`config.mk`:
```
export PLATFORM = ihp-sg13g2
export DESIGN_NAME = instr_fetch_unit_flat
export DESIGN_NICKNAME = d
export VERILOG_FILES = /design/src/rtl/instr_fetch_unit_if.sv /design/src/rtl/instr_fetch_unit.sv /design/src/flat_wrapper.sv
export SDC_FILE = /design/constraint.sdc
export NUM_CORES = 2
export LEC_CHECK = 0
export BUFFER_PORTS_ARGS = -buffer_cell sg13g2_buf_4
export CAP_MARGIN = 30
export CELL_PAD_IN_SITES_DETAIL_PLACEMENT = 1
export CELL_PAD_IN_SITES_GLOBAL_PLACEMENT = 2
export CORE_MARGIN = 20
export CORE_UTILIZATION = 50
export DETAILED_ROUTE_END_ITERATION = 12
export GPL_ROUTABILITY_DRIVEN = 0
export PLACE_DENSITY_LB_ADDON = 0.15
export SLEW_MARGIN = 20
export SYNTH_ARGS = -nofsm -noshare
export SYNTH_HDL_FRONTEND = slang
export SYNTH_SLANG_ARGS = --single-unit
```
`constraint.sdc`:
```
create_clock -name clk -period 4.4 [get_ports clk]
set_input_delay 0.66 -clock clk [delete_from_list [all_inputs] [get_ports clk]]
set_output_delay 0.66 -clock clk [all_outputs]
set_load 0.05 [all_outputs]
```
`src/rtl/instr_fetch_unit_if.sv`:
```
// Fetch-stage bus: control strobes and memory fill port in, fetched word out.
// Master is the control sequencer / boot loader side, slave is the fetch unit.
interface instr_fetch_unit_if #(
   parameter int MEM_DEPTH = 64
);
   localparam int AW = $clog2(MEM_DEPTH);

   logic          I_enpc;
   logic          I_enmem;
   logic          I_ldpc;
   logic [31:0]   I_target;
   logic          I_wen;
   logic [AW-1:0] I_waddr;
   logic [31:0]   I_wdata;
   logic [31:0]   O_pc;
   logic [31:0]   O_instr;
   logic          O_valid;
   logic          O_err;

   modport master (
      output I_enpc, I_enmem, I_ldpc, I_target,
      output I_wen, I_waddr, I_wdata,
      input  O_pc, O_instr, O_valid, O_err
   );

   modport slave (
      input  I_enpc, I_enmem, I_ldpc, I_target,
      input  I_wen, I_waddr, I_wdata,
      output O_pc, O_instr, O_valid, O_err
   );
endinterface

```
`src/rtl/instr_fetch_unit.sv`:
```
// Fetch stage: PC register, instruction memory and registered fetch output.
// Define FETCH_PROTO_CHECK_EN to build the sticky strobe-protocol error flag.
module instr_fetch_unit #(
   parameter int          XLEN      = 32,
   parameter int          MEM_DEPTH = 64,
   parameter logic [31:0] RESET_PC  = 32'h0000_0000
) (
   input  logic                    clk,
   input  logic                    I_reset,
   instr_fetch_unit_if.slave       bus
);
   localparam int AW = $clog2(MEM_DEPTH);

   typedef enum logic [1:0] {
      S_IDLE,
      S_PC_RDY,
      S_FETCH
   } state_t;

   state_t          state;
   logic            first_pc;
   logic [XLEN-1:0] pc;
   logic [XLEN-1:0] instr;
   logic            valid;
   logic [XLEN-1:0] mem [MEM_DEPTH];
   logic [AW-1:0]   rd_idx;

   // upper PC bits alias onto the memory
   assign rd_idx = pc[2 +: AW];

   always_ff @(posedge clk) begin
      if (I_reset && bus.I_wen)
         mem[bus.I_waddr] <= bus.I_wdata;
   end

   always_ff @(posedge clk) begin
      if (!I_reset) begin
         state    <= S_IDLE;
         first_pc <= 1'b1;
         pc       <= RESET_PC;
         instr    <= '0;
         valid    <= 1'b0;
      end else if (bus.I_enpc) begin
         // the first strobe after reset fetches RESET_PC itself
         if (!first_pc)
            pc <= bus.I_ldpc ? (bus.I_target & ~XLEN'(3))
                             : pc + XLEN'(4);
         first_pc <= 1'b0;
         valid    <= 1'b0;
         state    <= S_PC_RDY;
      end else if (bus.I_enmem && state == S_PC_RDY) begin
         instr <= mem[rd_idx];
         valid <= 1'b1;
         state <= S_FETCH;
      end
   end

   assign bus.O_pc    = pc;
   assign bus.O_instr = instr;
   assign bus.O_valid = valid;

`ifdef FETCH_PROTO_CHECK_EN
   logic err;
   logic viol;

   always_comb begin
      viol = 1'b0;
      if (bus.I_enpc)
         viol = bus.I_enmem || (state == S_PC_RDY);
      else if (bus.I_enmem)
         viol = (state != S_PC_RDY);
   end

   always_ff @(posedge clk) begin
      if (!I_reset)
         err <= 1'b0;
      else if (viol)
         err <= 1'b1;
   end

   assign bus.O_err = err;
`else
   assign bus.O_err = 1'b0;
`endif
endmodule

```
`src/flat_wrapper.sv`:
```
// flat-port wrapper written by rule: the top's interface ports become plain ports
module instr_fetch_unit_flat 
#(
   parameter int          XLEN      = 32,
   parameter int          MEM_DEPTH = 64,
   parameter logic [31:0] RESET_PC  = 32'h0000_0000
)
  (clk, I_reset, bus_I_enpc, bus_I_enmem, bus_I_ldpc, bus_I_target, bus_I_wen, bus_I_waddr, bus_I_wdata, bus_O_pc, bus_O_instr, bus_O_valid, bus_O_err);
  instr_fetch_unit_if #(.MEM_DEPTH(MEM_DEPTH)) bus_i ();
  input  logic clk;
  input  logic I_reset;
  input wire logic [$bits(bus_i.I_enpc)-1:0] bus_I_enpc;
  input wire logic [$bits(bus_i.I_enmem)-1:0] bus_I_enmem;
  input wire logic [$bits(bus_i.I_ldpc)-1:0] bus_I_ldpc;
  input wire logic [$bits(bus_i.I_target)-1:0] bus_I_target;
  input wire logic [$bits(bus_i.I_wen)-1:0] bus_I_wen;
  input wire logic [$bits(bus_i.I_waddr)-1:0] bus_I_waddr;
  input wire logic [$bits(bus_i.I_wdata)-1:0] bus_I_wdata;
  output wire logic [$bits(bus_i.O_pc)-1:0] bus_O_pc;
  output wire logic [$bits(bus_i.O_instr)-1:0] bus_O_instr;
  output wire logic [$bits(bus_i.O_valid)-1:0] bus_O_valid;
  output wire logic [$bits(bus_i.O_err)-1:0] bus_O_err;
  assign bus_i.I_enpc = bus_I_enpc;
  assign bus_i.I_enmem = bus_I_enmem;
  assign bus_i.I_ldpc = bus_I_ldpc;
  assign bus_i.I_target = bus_I_target;
  assign bus_i.I_wen = bus_I_wen;
  assign bus_i.I_waddr = bus_I_waddr;
  assign bus_i.I_wdata = bus_I_wdata;
  assign bus_O_pc = bus_i.O_pc;
  assign bus_O_instr = bus_i.O_instr;
  assign bus_O_valid = bus_i.O_valid;
  assign bus_O_err = bus_i.O_err;
  instr_fetch_unit #(.XLEN(XLEN), .MEM_DEPTH(MEM_DEPTH), .RESET_PC(RESET_PC)) u_core (.clk(clk), .I_reset(I_reset), .bus(bus_i));
endmodule
```
# Word level (Yosys, flattened, before mapping)
# Memory sizes are Yosys's and may differ from the RTL's. A register that Yosys moved wholly into a read port is not among the register bits.
# Index checks and enable logic that the tools add are counted.
# Widths: inputs -> output; s select.
# classes
bitwise	3
eq_ne	1
addsub	1
reduce_logical	7
muxes	5
# ops
cell	n
$add 32x3->32 const B	1
$mux 32	1
$mux 1	4
$reduce_and 2->1	2
$not 1->1	3
$eq 2x1->1 const B	1
$logic_and 1x1->1	2
$reduce_bool 2->1	1
$reduce_or 2->1	1
$logic_not 1->1	1
# totals
mem_bits_rw	2048
wordCells	22
memories	1
out_inout_bits	66
input_bits	76
register_bits	35
# memory_table
memory	words	word_bits	read_ports	rd_clocked_by_memory_dff	write_ports	line_no	text
u_core.mem	64	32	1	1	1	instr_fetch_unit.sv:25	logic [XLEN-1:0] mem [MEM_DEPTH];

# Longest topological paths before layout
# depth
depth_word	4
mapped_depth	11
depth_no_buf	6

# Worst setup path after synthesis
# No wires, ideal clock.
# synth_path
path_kind	input to register
from	input port I_reset
to	memory u_core.mem[47][10]
required_ns	4.278
path_buffers	5
path_slack_ns	2.690
stages	9
arrival_time_ns	1.587
setup_time_ns	0.122
cell_sequence	buf_4 and3_1 buf_1 nand3_1 buf_4 nor2_1 buf_2 buf_2 mux2_1
# synth_between
elab_chain_len	3
# synth_rtl
item	line_no	text
start: declaration	flat_wrapper.sv:11	input logic I_reset;
$logic_and 1x1->1	instr_fetch_unit.sv:32	if (I_reset && bus.I_wen)
$mux 1	instr_fetch_unit.sv:32	
$mux 1 (not written as such)	instr_fetch_unit.sv:33	mem[bus.I_waddr] <= bus.I_wdata;
end: declaration	instr_fetch_unit.sv:25	
# Every way passes these cells.

# Worst setup path in the final report
# layout_path
from	input port I_reset
to	memory u_core.mem[7][9]
# Same word-level chain as after synthesis.

==> flow_summary_export.csv <==
group,metric,value,unit
clock_network,clkTransAtPathRegs,0.02,ns
routing,route.detailed.drc,0,
timing,fin_skew,0.0204,ns
timing,fin_crit_sh,71.9,%
pwr,p_leak,9810,nW
worst_setup_path,ff2ff_path_depth,7,
hold_path,holdPathStages,2,
die,coreArea,359000,sq um
final_layout,fin_nets,9547,
global_routing,grt_pass1_vias,66198,
timing,slew_violations,0,
final_layout,syn2layout_area_growth,17.9,%
yosys,synthCells,6712,
die,die_w,641,um
die,rows,158,
yosys,synthTopCellsByArea,"dfrbpq_1 57%, mux2_1 22%, mux4_1 9.7%, buf_8 1.6%, buf_4 1.4%",
die,dieArea,411000,sq um
worst_setup_path,path_common_cell,"buf_1",
worst_setup_path,start_kind,"input pin",
die,start_util,50.4,%
yosys,netlist_area,181000,sq um
place,numPortBuffers,136,
worst_setup_path,critical_path.max_stage_delay,0.82,ns
worst_setup_path,r2r-start,"u_core.bus.O_pc[6]",
timing,grt_setup_unrepaired,"no",
global_routing,grt_pass1_wl,616000,um
final_layout,final_cell_mix,"2168 x mux2_1, 2113 x dfrbpq_1, 2113 x tiehi, 799 x buf_1, 459 x mux4_1",
timing,slew_headroom,49.3,%
global_routing,grt_max_degree,17,
job,max_cap_viol_count,0,
yosys,syn_area_per_cell,26.9,sq um
clock_network,holdBufCountCts,0,
timing,hold_viol,0,
die,tapCellCount,0,
yosys,synth.top_cell.area_share,57.3,%
worst_setup_path,rrSetupSlack,1.25,ns
place,hpwl,332000,um
yosys,yosysTopAreaCell,"dfrbpq_1",
yosys,ys_warn_count,1,
run_status,failed_checks,"max-fanout violations",
clock_network,cts_resized,0,
global_routing,antenna_found_initial,4,
worst_setup_path,slowest_stage,"nor2_1",
worst_setup_path,path_max_fanout,8,
yosys,ys_ff_latch,2113,
timing,worstMarginPinSlew,1.27,ns
timing,hold_ws,0.310,ns
die,io_pins,142,
routing,ant_nets,0,
worst_setup_path,crit_chain,"buf_4 > buf_1 > buf_1 > and3_1 > nand3_1 > nor2_1 > buf_1 > buf_2 > mux2_1",
yosys,synth_cell_type_count,35,
timing,max_freq,316,MHz
run_status,status,"finished, violations left",
clock_network,ctsRootBufferMaster,"buf_16",
worst_setup_path,cp.arrival,3.51,ns
die,die_y,641,um
timing,period_minus_slack,3.17,ns
yosys,ys_seq_area_share,57.3,%
pwr,p_per_area,235,nW/um^2
pwr,ir_drop,4.88,mV
global_routing,grt_overflow,0,
worst_setup_path,path_class,"in2reg",
clock_network,insertion_delay,0.48,ns
routing,drtIter0Drc,3229,
clock_network,htree_levels,6,
clock_network,numClockSinks,2113,
worst_setup_path,cp_data_required_time,4.74,ns
timing,setup_viol,0,
worst_setup_path,end_kind,"register",
hold_path,hp-class,"reg2reg",
clock_network,clockBufferDepth,4,
timing,setup_tns,0,ns
clock_network,cts_tree,"done",
hold_path,hold_start,"u_core.first_pc",
final_layout,final_common_cell,"mux2_1",
worst_setup_path,r2r_end,"u_core.bus.O_instr[3]",
routing,via_per_inst,6.41,
global_routing,track_usage,13.4,%
timing,drv_fanout,1,
hold_path,min_to,"u_core.first_pc",
routing,dr.pass1.iters,5,
clock_network,cts-buffers-inserted,346,
final_layout,drive_above_1_share,7.46,%
routing,wl_per_cell,46.5,um
routing,vias,60882,
routing,drt_wl_total,441000,um
clock_network,post-cts-setup-buffers,0,
final_layout,finish.utilization,59.4,%
==> how the worst max path moves through the flow <==
stage,start,to,slack (ns),cells after the start
4_1_cts,u_core.bus.O_pc[5],u_core.bus.O_instr[24],1.26,5
5_1_grt,u_core.bus.O_pc[5],u_core.bus.O_instr[24],1.03,5
2_1_floorplan,I_reset,u_core.mem[47][10],2.69,9
6_report,I_reset,u_core.mem[7][9],1.23,9
3_3_place_gp,I_reset,u_core.mem[55][8],0.94,8
3_5_place_dp,I_reset,u_core.mem[55][1],0.88,8
==> where the power goes <==
part	internal, mW	switching, mW
Clock	12.4	6.20
Combinational	1.58	1.33
Sequential	28.1	0.561
Total	42.0	8.09
==> cell usage after synthesis <==
master    number
inv_1         12
a21o_1        14
a22oi_1      107
nand2b_1     146
nor4_1         5
nand4_1       33
mux4_1       459
a21oi_1       85
o21ai_1      200
or4_1          2
or3_1          2
nand2_2        1
buf_8        120
and2_1        28
nor2_1       146
dfrbpq_1    2113
and4_1        11
buf_4        179
nor3_1        36
nor4_2         2
a221oi_1      57
tiehi          1
nor2b_1       26
buf_1        333
mux2_1      2168
nand3_1       66
or2_1         14
tielo          1
and3_1         6
nand3b_1       4
inv_2          3
nand2_1      133
buf_2        195
and3_2         1
nor3_2         3
==> stage by stage <==
| step | setup slack, ns | instances | area, sq um | power, mW |
|---|---|---|---|---|
| 2_1_floorplan | 2.69 | 8826 | 196000 | 30.8 |
| 3_3_place_gp | 0.944 | 9123 | 196000 | 31.6 |
| 3_5_place_dp | 0.883 | 9123 | 196000 | 31.7 |
| 4_1_cts | 1.26 | 9498 | 213000 | 50.1 |
| 5_1_grt | 1.03 | 9498 | 213000 | 51.2 |
| 6_report | 1.23 | 9499 | 213000 | 50.1 |
==> logic make-up (layout without fill, tap and decap cells) <==
kind of cell | after synthesis | after routing | synth area share [%]
compound gates | 463 | 463 | 2.63
other cells | 2 | 2117 | 0.00804
simple gates | 665 | 665 | 3.19
flops | 2113 | 2113 | 57.3
buf+inv | 842 | 1514 | 5.37
mux | 2627 | 2627 | 31.5
==> metal layers <==
| metal | track usage, % | vias to the layer above | routed length (um) | share of wire (%) |
|---|---|---|---|---|
| Metal5 | 0.0382 | - | 599 | 0.14 |
| Metal4 | 0.331 | 30 | 9110 | 2.1 |
| Metal3 | 22.8 | 980 | 205000 | 46 |
| Metal2 | 31.3 | 29740 | 227000 | 51 |
| Metal1 | - | 30132 | - | - |
==> worst max-delay path, delay by kind of cell <==
family,cells,cell delay (ns)
AND/OR/NAND/NOR,3,1.45
multiplexers,1,0.20
buffers and inverters,5,1.17
==> sequential cells by signal, summed over array words and instances, names as in the netlist <==
signal	cells
u_core.state	2
u_core.first_pc	1
u_core.bus.O_instr	32
u_core.mem	2048
u_core.bus.O_pc	30
==> area by class of cell <==
cell class	count	area, sq um
Clock buffer	374	17000
Inverter	15	87.1
Antenna cell	1	5.44
Timing Repair Buffer	1124	9700
Tie cell	2116	15400
Multi-Input combinational cell	3755	67300
Sequential cell	2113	104000
Fill cell	19594	146000
Clock inverter	1	5.44
(Power assumes the default switching activity.)
